### src/rtl/axis_pattern_source_if.sv
// AXI-Stream bus between the pattern source and the DMA S2MM channel.
interface axis_pattern_source_if #(
  parameter int DATA_W = 64
);
  logic                  tvalid;
  logic                  tready;
  logic [DATA_W-1:0]     tdata;
  logic                  tlast;
  logic [DATA_W/8-1:0]   tkeep;

  modport master (
    output tvalid, tdata, tlast, tkeep,
    input  tready
  );

  modport slave (
    input  tvalid, tdata, tlast, tkeep,
    output tready
  );
endinterface

### src/rtl/axis_pattern_source.sv
// AXI-Stream packet generator (INCR / CONST / LFSR patterns) feeding the DMA S2MM channel.
// Emits gen_length beats per start pulse, TLAST on the final beat, full TREADY backpressure.
module axis_pattern_source #(
  parameter int DATA_W = 64,
  parameter int LEN_W  = 32
) (
  input  logic               sys_clk,
  input  logic               sys_rst_n,
  input  logic               gen_en,
  input  logic               gen_start,
  input  logic [LEN_W-1:0]   gen_length,
  input  logic [DATA_W-1:0]  gen_seed,
  input  logic [DATA_W-1:0]  gen_step,
  input  logic [1:0]         gen_mode,
  output logic               gen_busy,
  output logic               gen_done,
  output logic [LEN_W-1:0]   gen_count,
  axis_pattern_source_if.master m_axis
);

  typedef enum logic [1:0] {
    IDLE = 2'd0,
    RUN  = 2'd1,
    DONE = 2'd2
  } state_e;

  typedef enum logic [1:0] {
    MODE_INCR  = 2'd0,
    MODE_CONST = 2'd1,
    MODE_LFSR  = 2'd2,
    MODE_RSVD  = 2'd3
  } mode_e;

  localparam logic [DATA_W-1:0] LFSR_TAPS = 64'hD800_0000_0000_0000;

  state_e              state_q, state_d;
  mode_e               mode_q;
  logic [LEN_W-1:0]    len_q;
  logic [DATA_W-1:0]   seed_q;
  logic [DATA_W-1:0]   step_q;
  logic [DATA_W-1:0]   tdata_q;
  logic                tvalid_q;
  logic                tlast_q;
  logic [LEN_W-1:0]    count_q;
  logic                done_q;

  logic                fire;
  logic                start_run;
  logic                start_zero;
  logic [DATA_W-1:0]   seed_eff;
  logic [DATA_W-1:0]   lfsr_next;
  logic [DATA_W-1:0]   pat_next;

  // Starts are honoured from IDLE and DONE only; a start during RUN is dropped.
  assign start_run  = (state_q != RUN) && gen_en && gen_start && (gen_length != '0);
  assign start_zero = (state_q != RUN) && gen_en && gen_start && (gen_length == '0);
  assign fire       = (state_q == RUN) && tvalid_q && m_axis.tready;

  // An all-zero LFSR state would lock up, so a zero seed is promoted to 1.
  assign seed_eff = ((mode_e'(gen_mode) == MODE_LFSR) && (gen_seed == '0)) ? DATA_W'(1) : gen_seed;

  always_comb begin
    lfsr_next = {1'b0, tdata_q[DATA_W-1:1]} ^ (tdata_q[0] ? LFSR_TAPS : '0);
    unique case (mode_q)
      MODE_CONST: pat_next = seed_q;
      MODE_LFSR:  pat_next = lfsr_next;
      default:    pat_next = tdata_q + step_q;
    endcase
  end

  // State register
  always_ff @(posedge sys_clk or negedge sys_rst_n) begin
    if (!sys_rst_n) state_q <= IDLE;
    else            state_q <= state_d;
  end

  // Next-state logic
  always_comb begin
    state_d = state_q;
    unique case (state_q)
      IDLE, DONE: begin
        if (gen_en && gen_start)
          state_d = (gen_length != '0) ? RUN : DONE;
        else if (!gen_en)
          state_d = IDLE;
      end
      RUN: begin
        if (fire && tlast_q)
          state_d = DONE;
        else if (!gen_en && (fire || !tvalid_q))
          state_d = IDLE;
      end
      default: state_d = IDLE;
    endcase
  end

  // Outputs
  always_comb begin
    gen_busy      = (state_q == RUN);
    gen_done      = done_q;
    gen_count     = count_q;
    m_axis.tvalid = tvalid_q;
    m_axis.tdata  = tdata_q;
    m_axis.tlast  = tlast_q;
    m_axis.tkeep  = '1;
  end

  // Beat datapath: stream registers only move on a start or a completed transfer,
  // which keeps tdata/tlast/tvalid stable under backpressure.
  always_ff @(posedge sys_clk or negedge sys_rst_n) begin
    if (!sys_rst_n) begin
      mode_q   <= MODE_INCR;
      len_q    <= '0;
      seed_q   <= '0;
      step_q   <= '0;
      tdata_q  <= '0;
      tvalid_q <= 1'b0;
      tlast_q  <= 1'b0;
      count_q  <= '0;
    end else if (start_run) begin
      mode_q   <= mode_e'(gen_mode);
      len_q    <= gen_length;
      seed_q   <= seed_eff;
      step_q   <= gen_step;
      tdata_q  <= seed_eff;
      tvalid_q <= 1'b1;
      tlast_q  <= (gen_length == LEN_W'(1));
      count_q  <= '0;
    end else if (start_zero) begin
      len_q    <= '0;
      count_q  <= '0;
    end else if (fire) begin
      if (count_q != len_q)
        count_q <= count_q + LEN_W'(1);
      if (tlast_q || !gen_en) begin
        tvalid_q <= 1'b0;
        tlast_q  <= 1'b0;
      end else begin
        tdata_q  <= pat_next;
        tlast_q  <= ((count_q + LEN_W'(2)) == len_q);
      end
    end
  end

  // Sticky completion flag; an abort never sets it.
  always_ff @(posedge sys_clk or negedge sys_rst_n) begin
    if (!sys_rst_n)
      done_q <= 1'b0;
    else if (start_run)
      done_q <= 1'b0;
    else if (start_zero || (fire && tlast_q))
      done_q <= 1'b1;
    else if (!gen_en)
      done_q <= 1'b0;
  end

endmodule

### src/flat_wrapper.sv
// flat-port wrapper written by rule: the top's interface ports become plain ports
module axis_pattern_source_flat 
#(
  parameter int DATA_W = 64,
  parameter int LEN_W  = 32
)
  (sys_clk, sys_rst_n, gen_en, gen_start, gen_length, gen_seed, gen_step, gen_mode, gen_busy, gen_done, gen_count, m_axis_tvalid, m_axis_tdata, m_axis_tlast, m_axis_tkeep, m_axis_tready);
  axis_pattern_source_if #(.DATA_W(DATA_W)) m_axis_i ();
  input  logic sys_clk;
  input  logic sys_rst_n;
  input  logic gen_en;
  input  logic gen_start;
  input  logic [LEN_W-1:0] gen_length;
  input  logic [DATA_W-1:0] gen_seed;
  input  logic [DATA_W-1:0] gen_step;
  input  logic [1:0] gen_mode;
  output logic gen_busy;
  output logic gen_done;
  output logic [LEN_W-1:0] gen_count;
  output wire logic [$bits(m_axis_i.tvalid)-1:0] m_axis_tvalid;
  output wire logic [$bits(m_axis_i.tdata)-1:0] m_axis_tdata;
  output wire logic [$bits(m_axis_i.tlast)-1:0] m_axis_tlast;
  output wire logic [$bits(m_axis_i.tkeep)-1:0] m_axis_tkeep;
  input wire logic [$bits(m_axis_i.tready)-1:0] m_axis_tready;
  assign m_axis_tvalid = m_axis_i.tvalid;
  assign m_axis_tdata = m_axis_i.tdata;
  assign m_axis_tlast = m_axis_i.tlast;
  assign m_axis_tkeep = m_axis_i.tkeep;
  assign m_axis_i.tready = m_axis_tready;
  axis_pattern_source #(.DATA_W(DATA_W), .LEN_W(LEN_W)) u_core (.sys_clk(sys_clk), .sys_rst_n(sys_rst_n), .gen_en(gen_en), .gen_start(gen_start), .gen_length(gen_length), .gen_seed(gen_seed), .gen_step(gen_step), .gen_mode(gen_mode), .gen_busy(gen_busy), .gen_done(gen_done), .gen_count(gen_count), .m_axis(m_axis_i));
endmodule
### config.mk
export PLATFORM = asap7
export DESIGN_NAME = axis_pattern_source_flat
export DESIGN_NICKNAME = d
export VERILOG_FILES = /design/src/rtl/axis_pattern_source_if.sv /design/src/rtl/axis_pattern_source.sv /design/src/flat_wrapper.sv
export SDC_FILE = /design/constraint.sdc
export NUM_CORES = 1
export LEC_CHECK = 0
export BUFFER_PORTS_ARGS = -buffer_cell BUFx2_ASAP7_75t_R
export CORE_ASPECT_RATIO = 2
export CORE_MARGIN = 1
export CORE_UTILIZATION = 35
export CORNER = TC
export CTS_CLUSTER_SIZE = 14
export DETAILED_ROUTE_END_ITERATION = 12
export PLACE_DENSITY_LB_ADDON = 0.15
export REMOVE_ABC_BUFFERS = 1
export SLEW_MARGIN = 25
export SYNTH_ARGS = -nofsm -noshare
export SYNTH_HDL_FRONTEND = slang
export SYNTH_SLANG_ARGS = --single-unit
### constraint.sdc
# times in ps, capacitances in fF
create_clock -name sys_clk -period 653 [get_ports sys_clk]
set_clock_uncertainty 10 [all_clocks]
set_input_delay 65.3 -clock sys_clk [delete_from_list [all_inputs] [get_ports sys_clk]]
set_output_delay 65.3 -clock sys_clk [all_outputs]
set_load 3 [all_outputs]
# Word-level counts from Yosys, hierarchy flattened
# Index checks and enable logic that the tools add are counted.
# classes
add_sub_neg,3
mux,30
reduce_logical,30
n_eq_ne,14
bitwise_logic,1
# op_table
op,n
two-way mux 64 bit,6
two-way mux 32 bit,6
one-hot mux 64 bit (2 select lines),1
adder 64 bit,1
zero test 64 bit,1
bitwise XOR 63 x 64 -> 64 bit,1
adder 32 x 1 -> 32 bit (second input constant),1
adder 32 x 2 -> 32 bit (second input constant),1
equality test 32 x 1 -> 1 bit (second input constant),1
equality test 32 bit,1
zero test 32 bit,1
!= test 32 bit,1
nonzero test 32 bit,1
two-way mux 1 bit,11
logical AND 1 bit,10
two-way mux 2 bit,5
equality test 2 bit (second input constant),3
!= test 2 x 1 -> 1 bit (second input constant),3
!= test 3 x 1 -> 1 bit (second input constant),2
AND reduction 2 bit,3
AND reduction 3 bit,2
nonzero test 2 bit,3
nonzero test 3 bit,2
equality test 2 x 1 -> 1 bit (second input constant),2
6 further kinds,9
# word_totals
inputBits,167
reg_bits,263
wordCells,88
out_inout_bits,108

# Logic depth before layout (Yosys ltp)
# Gate-level depths: netlist of run 1.
# depth
depth_word,8
depth_mapped,13
depth_no_buf,12

# Worst setup path after synthesis of run 1
# No wires, ideal clock.
# synth_path
path_kind,reg-to-reg
start,register u_core.count_q[4] (netlist: u_core.gen_count[4])
end,register u_core.tlast_q (netlist: u_core.m_axis.tlast)
period_less_slack_ps,499.8
arrival_ps,470.8
setup_ps,19.0
required_ps,624.0
n_path_buf,1
slack_ps,153.2
path_stages_with_launch,12
cell_sequence,DFFASRHQNx1 > BUFx4f > OR5x1 > OR2x2 > OR3x1 > OR5x1 > OR3x1 > OR4x1 > XNOR2x2 > AND4x1 > AND5x1 > AO21x1
# synth_between
elab_chain_len,6
# synth_lines
element,line,text
"start, declared",axis_pattern_source.sv:44,logic [LEN_W-1:0] count_q;
"start signal, assigned",axis_pattern_source.sv:134,count_q <= count_q + LEN_W'(1);
adder 32 x 2 -> 32 bit,axis_pattern_source.sv:140,tlast_q <= ((count_q + LEN_W'(2)) == len_q);
equality test 32 bit,axis_pattern_source.sv:140,
two-way mux 1 bit,axis_pattern_source.sv:135,if (tlast_q || !gen_en) begin
two-way mux 1 bit,axis_pattern_source.sv:132,end else if (fire) begin
two-way mux 1 bit,axis_pattern_source.sv:129,end else if (start_zero) begin
two-way mux 1 bit,axis_pattern_source.sv:120,end else if (start_run) begin
"end signal, assigned",axis_pattern_source.sv:127,tlast_q <= (gen_length == LEN_W'(1));
"end signal, assigned",axis_pattern_source.sv:140,
"end, declared",axis_pattern_source.sv:43,logic tlast_q;
# No other way between the ends. The select of a mux whose other input is x is not followed.
# A chain may end at the register's enable or synchronous reset.

# Worst setup path in the final report of run 1
# Ends and elaborated chain as after synthesis.

==> impl_metrics.env, run 1 <==
export IMPL_cts_root_buf="BUFx8"
export IMPL_p_int_mw=2.25
export IMPL_crit_slowest_cell="DFFASRHQNx1"
export IMPL_total_power_mw=4.10
export IMPL_synth_async_reset_ratio=1.00
export IMPL_whs_ps=4.36
export IMPL_drt_wirelength_per_cell_microns=3.14
export IMPL_syn_area_sq_um=298
export IMPL_cp_arrival_ps=628
export IMPL_grt_overflow_total=0
export IMPL_clk_path_buf_depth=3
export IMPL_drive_gt1_frac=0.397
export IMPL_grt_max_degree=80
export IMPL_stdcell_count=3232
export IMPL_max_freq_mhz=1780
export IMPL_grt_pass1_vias=23000
export IMPL_setup_violations=0
export IMPL_num_io_pins=275
export IMPL_worstMarginPinSlew_ps=204
export IMPL_seq_power_share=0.254
export IMPL_numPortBuffers=266
export IMPL_insertedDiodeCount=0
export IMPL_power_switching_mw=1.85
export IMPL_route_detailed_drc=0
export IMPL_p_clk_frac=0.103
export IMPL_required_ps=719
export IMPL_crit_type="register to register"
export IMPL_ctsHtreeMaxLevel=1
export IMPL_synth_seq_cells=263
export IMPL_crit_buf_inv=0
export IMPL_vias=24800
export IMPL_drtIter0Drc=579
export IMPL_p_leak_nw=251
export IMPL_synth_seq_area_share=0.334
export IMPL_worstPathMaxFanout=12
export IMPL_cp_start_kind="register"
export IMPL_cts_tree="done"
export IMPL_m2Wirelength_microns=3080
export IMPL_fin_util=0.422
export IMPL_via_per_inst=7.68
export IMPL_slew_headroom=0.363
export IMPL_fin_crit_sh=0.861
export IMPL_path_delay_family="simple AND/OR/NAND/NOR gates"
export IMPL_globalRouteTotalUtil=0.121
export IMPL_yosysWarnings=1
export IMPL_die_x_microns=22.6
export IMPL_clk_pin_slew_ps=16
export IMPL_combinationalPowerShare=0.644
export IMPL_syn_to_final_growth_pct=19.6
export IMPL_dp_hpwl_microns=7770
export IMPL_design_area_sq_um=357
export IMPL_core_area_sq_um=844
export IMPL_ys_types=41
export IMPL_max_stage_delay_ps=83
export IMPL_cts_buffers_inserted=22
export IMPL_power_density_nw_per_um2=11500
export IMPL_num_nets_final=3096
export IMPL_final_cell_mix="538 x BUFx2, 275 x AO21x1, 271 x TIEHIx1, 263 x DFFASRHQNx1, 171 x INVx1"
export IMPL_vdd_drop_max_mv=4.75
export IMPL_wl_m3_microns=5820
export IMPL_syn_avg_cell_area_sq_um=0.134
export IMPL_endpoint_kind="register"
export IMPL_grt_pass1_wl_microns=14300
export IMPL_die_h_microns=43.3
export IMPL_post_cts_repair_setup_buffers=0
export IMPL_hold_viol_final=0
export IMPL_period_needed_ps=562
export IMPL_final_common_cell="BUFx2"
export IMPL_row_count=152
export IMPL_status="completed"
export IMPL_drv_slew=0
export IMPL_die_area_sq_um=980
export IMPL_cap_violations=0
export IMPL_dpl_instance_area_sq_um=329
export IMPL_wl_m4_microns=799
export IMPL_clk_latency_ps=99
export IMPL_place_congestion=0.616
export IMPL_firstDrtPassIters=4
export IMPL_syn_inst=2231
export IMPL_swShare=0.452
export IMPL_hp_class="input port to register"
export IMPL_rsz0062_at_grt="no"
export IMPL_dp_cells=2934
export IMPL_tns_ps=0
export IMPL_path_cells="OR5x1, OR2x2, OR3x1, OR5x1, OR3x1, OR4x1, XNOR2x2, AND4x1, AND5x1, AO21x1"
export IMPL_clock_sinks=263
export IMPL_drt_wl_total_microns=10200
export IMPL_synthFlopType="DFFASRHQNx1"
export IMPL_ant_nets=0
export IMPL_fin_ws_ps=90.9
export IMPL_place_ws_ps=101
export IMPL_initial_core_util=0.353
## what timing repair did
action,in CTS,in global routing
endpoints found under the setup margin,0,0
endpoints found under the hold margin,295,0
hold buffers,274,0
## final cells by class
cell class	instances	area (sq um)
sequential	263	99.7
fill	4432	488
tap	304	8.86
timing repair buffer	570	42.8
multi-input combinational	1629	179
clock buffer	24	7.14
tie	271	11.9
inverter	171	7.48
## kinds of logic after synthesis
kind of cell               after synthesis  synth area share
buffers and inverters                  338            0.0660
other                                    1          0.000147
and+or+nand+nor                        719             0.220
adders and majority gates               41            0.0183
xor gates and xnor gates               184            0.0990
DFF                                    263             0.334
AOI/OAI and AO/OA                      685             0.262
## final timing paths
path                                           from                      end  slack (ps)  cells after the start
worst min-delay path                   gen_seed[46]        u_core.seed_q[46]           4                      4
worst max register to register  u_core.gen_count[4]      u_core.m_axis.tlast          91                     10
min in group asynchronous                 sys_rst_n  u_core.m_axis.tdata[55]          15                      4
max in group asynchronous                 sys_rst_n         u_core.len_q[17]         475                      5
worst max-delay path            u_core.gen_count[4]      u_core.m_axis.tlast          91                     10
worst min register to register    u_core.seed_q[57]        u_core.seed_q[57]          46                      1
## power groups by stage
stage          combinational [mW]  clock, mW  sequential (mW)
2_1_floorplan                2.13          0            0.991
3_3_place_gp                 2.59          0             1.05
3_5_place_dp                 2.60          0             1.05
4_1_cts                      2.63      0.424             1.04
5_1_grt                      2.73      0.440             1.06
6_report                     2.64      0.421             1.04
## registers in the layout, indices dropped and copies added (netlist names)
register / cells
u_core.m_axis.tdata: 64
u_core.mode_q: 2
u_core.gen_count: 32
u_core.gen_done: 1
u_core.seed_q: 64
u_core.state_q: 2
u_core.len_q: 32
u_core.m_axis.tlast: 1
u_core.step_q: 64
u_core.m_axis.tvalid: 1
## layer usage
metal | share of wire | GRT usage | vias to the layer above
M7 | 0 | 0 | -
M6 | 0 | 0 | 2
M5 | 0.045 | 0.0370 | 2
M4 | 0.079 | 0.0261 | 237
M3 | 0.57 | 0.297 | 1444
M2 | 0.30 | 0.220 | 14200
M1 | - | - | 8943
## cell usage after synthesis, types with 36 or more instances
cell type	count	area, sq um
AND2x2	82	7.17
AND3x1	90	7.87
AND4x1	60	6.12
AO21x1	275	24.1
AOI211x1	36	6.30
AOI21x1	42	4.90
BUFx2	166	12.1
DFFASRHQNx1	263	99.7
INVx1	171	7.48
MAJx2	40	5.25
NAND2x1	123	10.8
NOR2x1	159	13.9
OA211x2	92	10.7
OA21x2	56	5.72
OAI21x1	53	6.18
OR2x2	65	5.69
OR3x1	69	6.04
OR4x1	36	3.67
XNOR2x2	99	15.9
XOR2x2	83	13.3
## worst reg2reg max path, delay by kind of cell, from the launching register on
family | cells | stage delay [ps]
flip-flops | 1 | 83
AO/OA/AOI/OAI | 1 | 17
AND/OR/NAND/NOR | 8 | 399
XOR/XNOR | 1 | 34
(Power assumes the default switching activity.)
==> inputs of run 2 (changes only) <==
Clock period 653 ps to 723 ps, I/O delays scaled along.
==> run 2 against run 1 <==
Clock power fell by 11%. Fmax decreased by 0.78%. Routed wire length is 1.2% lower. Combinational power is 9.5% lower. Total power shrank 9.8%. Sequential share of layout area up 0.40 points. Register-to-register slack improved by 66 ps. Worst hold slack better by 1.9 ps. Count of clock-buffer cells in the layout did not move. Non-clock buffer count decreased by 79.
==> impl_metrics.env, run 2 (synthesis gave the netlist of run 1 again) <==
export IMPL_cap_violations=0
export IMPL_grt_pass1_vias=22400
export IMPL_drtIter0Drc=463
export IMPL_insertedDiodeCount=0
export IMPL_crit_type="register to register"
export IMPL_final_common_cell="BUFx2"
export IMPL_hold_viol_final=0
export IMPL_power_density_nw_per_um2=10500
export IMPL_design_area_sq_um=352
export IMPL_globalRouteTotalUtil=0.120
export IMPL_final_cell_mix="457 x BUFx2, 275 x AO21x1, 271 x TIEHIx1, 263 x DFFASRHQNx1, 171 x INVx1"
export IMPL_crit_slowest_cell="DFFASRHQNx1"
export IMPL_cp_arrival_ps=628
export IMPL_endpoint_kind="register"
export IMPL_ant_nets=0
export IMPL_cp_start_kind="register"
export IMPL_period_needed_ps=567
export IMPL_worstPathMaxFanout=12
export IMPL_vias=24600
export IMPL_tns_ps=0
export IMPL_rsz0062_at_grt="no"
export IMPL_cts_root_buf="BUFx8"
export IMPL_via_per_inst=7.79
export IMPL_dpl_instance_area_sq_um=329
export IMPL_drive_gt1_frac=0.380
export IMPL_clock_sinks=263
export IMPL_power_switching_mw=1.68
export IMPL_initial_core_util=0.353
export IMPL_row_count=152
export IMPL_p_leak_nw=247
export IMPL_ctsHtreeMaxLevel=1
export IMPL_place_congestion=0.612
export IMPL_clk_pin_slew_ps=15
export IMPL_worstMarginPinSlew_ps=210
export IMPL_clk_latency_ps=98
export IMPL_fill_cells=4429
export IMPL_grt_pass1_wl_microns=14200
export IMPL_required_ps=785
export IMPL_syn_to_final_growth_pct=17.9
export IMPL_firstDrtPassIters=4
export IMPL_numPortBuffers=266
export IMPL_cts_buffers_inserted=22
export IMPL_num_nets_final=3017
export IMPL_fin_crit_sh=0.784
export IMPL_swShare=0.453
export IMPL_drt_wirelength_per_cell_microns=3.19
export IMPL_drv_slew=0
export IMPL_route_detailed_drc=0
export IMPL_die_area_sq_um=980
export IMPL_grt_max_degree=101
export IMPL_setup_violations=0
export IMPL_grt_overflow_total=0
export IMPL_vdd_drop_max_mv=4.00
export IMPL_die_x_microns=22.6
export IMPL_num_io_pins=275
export IMPL_max_freq_mhz=1770
export IMPL_status="completed"
export IMPL_path_cells="OR5x1, OR2x2, OR3x1, OR5x1, OR3x1, OR4x1, XNOR2x2, AND4x1, AND5x1, AO21x1"
export IMPL_cts_tree="done"
export IMPL_hp_class="input port to register"
export IMPL_slew_headroom=0.344
export IMPL_max_stage_delay_ps=82
export IMPL_p_clk_frac=0.102
export IMPL_combinationalPowerShare=0.645
export IMPL_drt_wl_total_microns=10000
export IMPL_p_int_mw=2.03
export IMPL_clk_path_buf_depth=3
export IMPL_die_h_microns=43.3
export IMPL_core_area_sq_um=844
export IMPL_dp_hpwl_microns=7850
export IMPL_seq_power_share=0.253
export IMPL_ff2ff_setup_slack_ps=156
run 2: worst max-delay path: cells and delay by family (launching register included):
kind / cells / cell delay [ps]
and+or+nand+nor: 8 / 394
xor gates and xnor gates: 1 / 33
DFF: 1 / 82
AOI/OAI and AO/OA: 1 / 17
run 2: metrics by stage:
stage                     worst slack, ps  std cells  hold slack, ps   util  total power [mW]
final                                 156       3153            6.26  0.417              3.70
after detailed placement              171       2933            47.1  0.390              3.29
after global routing                  141       3153           0.766  0.417              3.81
after floorplan                      -318       2334            41.1      -              2.82
after global placement                175       2931            46.1  0.390              3.29
after CTS                             160       3149           0.154  0.415              3.69
run 2: what timing repair did:
item / CTS / global route
setup endpoints to repair: 0 / 0
setup buffers: 0 / 0
gates resized for setup: 0 / 0
hold endpoints to repair: 243 / 0
hold buffers: 192 / 0
run 2: final cells by class:
class | count | area, sq um | area share
tie | 271 | 11.9 | 0.0337
clock buffer | 24 | 7.14 | 0.0203
tap | 304 | 8.86 | 0.0252
sequential | 263 | 99.7 | 0.283
multi-input combinational | 1629 | 179 | 0.508
inverter | 171 | 7.48 | 0.0213
timing repair buffer | 491 | 37.8 | 0.108
run 2: layer usage:
layer	global-route usage	wire length (microns)	up-vias
M3	0.298	5810	1395
M7	0	0	-
M5	0.0328	400	2
M6	0	0	2
M1	-	-	8784
M4	0.0249	779	221
M2	0.216	3050	14200
run 2: final timing paths:
kind                                      from             endpoint  cells past startpoint
max reg2reg                u_core.gen_count[4]  u_core.m_axis.tlast                     10
min in group asynchronous            sys_rst_n     u_core.seed_q[1]                      4
min                               gen_step[38]    u_core.step_q[38]                      3
min reg2reg                  u_core.seed_q[18]    u_core.seed_q[18]                      1
max in group asynchronous            sys_rst_n    u_core.seed_q[57]                      7
max                        u_core.gen_count[4]  u_core.m_axis.tlast                     10
run 2: power by group through the flow:
stage | logic, mW | clock network, mW | registers (mW)
2_1_floorplan | 1.93 | 0 | 0.895
3_3_place_gp | 2.34 | 0 | 0.942
3_5_place_dp | 2.35 | 0 | 0.945
4_1_cts | 2.38 | 0.381 | 0.938
5_1_grt | 2.46 | 0.395 | 0.954
6_report | 2.39 | 0.376 | 0.937
==> inputs of run 3 (changes only) <==
Clock period 723 ps to 580 ps, I/O delays scaled along.
==> run 3 against run 2 <==
Critical path depth is the same. Sequential share of layout area fell by 0.87 points. Register-to-register slack worse by 120 ps. Sequential cell count unchanged. Global-route usage is 0.42 points higher. Non-clock buffer count grew 154. Utilization grew 1.3 points.
==> impl_metrics.env, run 3 (synthesis gave the netlist of run 1 again) <==
export IMPL_cap_violations=0
export IMPL_multi_input_area_sq_um=179
export IMPL_insertedDiodeCount=0
export IMPL_drv_slew=0
export IMPL_final_cell_mix="587 x BUFx2, 275 x AO21x1, 271 x TIEHIx1, 263 x DFFASRHQNx1, 171 x INVx1"
export IMPL_gr_usage_m2=0.223
export IMPL_grt_pass1_wl_microns=14700
export IMPL_power_switching_mw=2.10
export IMPL_stdcell_count=3307
export IMPL_required_ps=643
export IMPL_clk_latency_ps=100
export IMPL_status="completed"
export IMPL_numPortBuffers=266
export IMPL_grt_overflow_total=0
export IMPL_cts_buffers_inserted=22
export IMPL_place_congestion=0.620
export IMPL_firstDrtPassIters=5
export IMPL_p_int_mw=2.56
export IMPL_die_area_sq_um=980
export IMPL_seq_power_share=0.247
export IMPL_whs_ps=5.59
export IMPL_grt_m3_usage=0.306
export IMPL_hp_class="input port to register"
export IMPL_hold_viol_final=0
export IMPL_final_common_cell="BUFx2"
export IMPL_r2r_end="u_core.m_axis.tlast"
export IMPL_syn_to_final_growth_pct=21.7
export IMPL_swShare=0.452
export IMPL_fin_crit_sh=0.934
export IMPL_ant_nets=0
export IMPL_combinationalPowerShare=0.651
export IMPL_p_leak_nw=259
export IMPL_drive_gt1_frac=0.412
export IMPL_tns_ps=0
export IMPL_via_per_inst=7.68
export IMPL_post_cts_repair_setup_buffers=0
export IMPL_cts_tree="done"
export IMPL_ctsHtreeMaxLevel=1
export IMPL_num_nets_final=3171
export IMPL_period_needed_ps=542
export IMPL_num_io_pins=275
export IMPL_vdd_drop_max_mv=4.34
export IMPL_clk_path_buf_depth=3
export IMPL_core_area_sq_um=844
export IMPL_globalRouteTotalUtil=0.124
export IMPL_crit_type="register to register"
export IMPL_dp_cells=2960
export IMPL_critPathCapture="u_core.m_axis.tlast"
export IMPL_worstMarginPinSlew_ps=215
export IMPL_cts_root_buf="BUFx8"
export IMPL_die_h_microns=43.3
export IMPL_endpoint_kind="register"
export IMPL_setup_violations=0
export IMPL_vias=25400
export IMPL_worst_r2r_path_depth=10
export IMPL_p_clk_frac=0.101
export IMPL_worstPathMaxFanout=5
export IMPL_slew_headroom=0.329
export IMPL_max_freq_mhz=1850
export IMPL_m4_usage=0.0259
export IMPL_clk_pin_slew_ps=14
export IMPL_drt_wirelength_per_cell_microns=3.13
export IMPL_dp_hpwl_microns=7950
export IMPL_clock_sinks=263
export IMPL_gr_max_usage_layer="M3"
export IMPL_seq_area_sq_um=99.7
export IMPL_die_x_microns=22.6
export IMPL_cp_start_kind="register"
export IMPL_ff2ff_setup_slack_ps=38
export IMPL_rsz0062_at_grt="no"
export IMPL_r2r_start="u_core.gen_count[2]"
export IMPL_total_power_mw=4.66
export IMPL_fill_cells=4464
export IMPL_initial_core_util=0.353
export IMPL_cp_arrival_ps=605
export IMPL_drt_wl_total_microns=10300
export IMPL_grt_max_degree=81
export IMPL_crit_start="u_core.gen_count[2]"
export IMPL_drtIter0Drc=515
export IMPL_grt_pass1_vias=23500
export IMPL_power_density_nw_per_um2=12800
export IMPL_route_detailed_drc=0
export IMPL_row_count=152
[run 3: cell count changes in the layout (fill, tap and decap cells not counted), sizes merged]
cell  previous run  this run
BUF            515       669
[run 3: worst min path at each step]
| stage | startpoint | end | cells past startpoint |
|---|---|---|---|
| after floorplan | sys_rst_n | u_core.gen_count[0] | 0 |
| after global placement | u_core.seed_q[18] | u_core.seed_q[18] | 1 |
| after detailed placement | u_core.seed_q[57] | u_core.seed_q[57] | 1 |
| after CTS | gen_seed[35] | u_core.seed_q[35] | 3 |
| after global routing | gen_step[1] | u_core.step_q[1] | 4 |
| final | gen_step[18] | u_core.step_q[18] | 4 |
[run 3: metrics by stage]
stage               utilization  area [sq um]  setup WS, ps
floorplan                     -           298          -461
global placement          0.393           332          55.2
detailed placement        0.393           332          49.3
CTS                       0.430           363          40.6
global route              0.430           363          32.2
finish                    0.430           363          38.5
[run 3: repair_timing]
item / in CTS / in global routing
hold endpoints to repair: 321 / 1
hold buffers: 322 / 1
setup endpoints to repair: 0 / 0
[run 3: routing by layer]
metal  up-vias  routed length, microns  part of all wire
M3        1485                    5960              0.58
M4         228                     812             0.078
M7           -                       0                 0
M2       14600                    3110              0.30
M5           0                     465             0.045
M1        9093                       -                 -
M6           0                       0                 0
[run 3: worst max-delay path: stages, from the launching register on]
cell         delay, ps
DFFASRHQNx1         75
OR5x1               67
OR2x2               38
OR3x1               39
OR5x1               64
OR3x1               48
OR4x1               52
XNOR2x2             33
AND4x1              31
AND5x1              39
AO21x1              17
[run 3: power groups by stage]
stage / Sequential (mW) / Clock (mW) / Combinational (mW)
2_1_floorplan: 1.12 / 0 / 2.40
3_3_place_gp: 1.16 / 0 / 2.95
3_5_place_dp: 1.16 / 0 / 2.96
4_1_cts: 1.15 / 0.478 / 3.02
5_1_grt: 1.17 / 0.496 / 3.14
6_report: 1.15 / 0.473 / 3.03
[run 3: area by class of cell]
type | instances | area share
well taps | 304 | 0.0244
clock buffers | 24 | 0.0197
repair buffers | 645 | 0.135
tie cells | 271 | 0.0327
flip-flops and latches | 263 | 0.275
multi-input cells | 1629 | 0.493
inverters | 171 | 0.0206
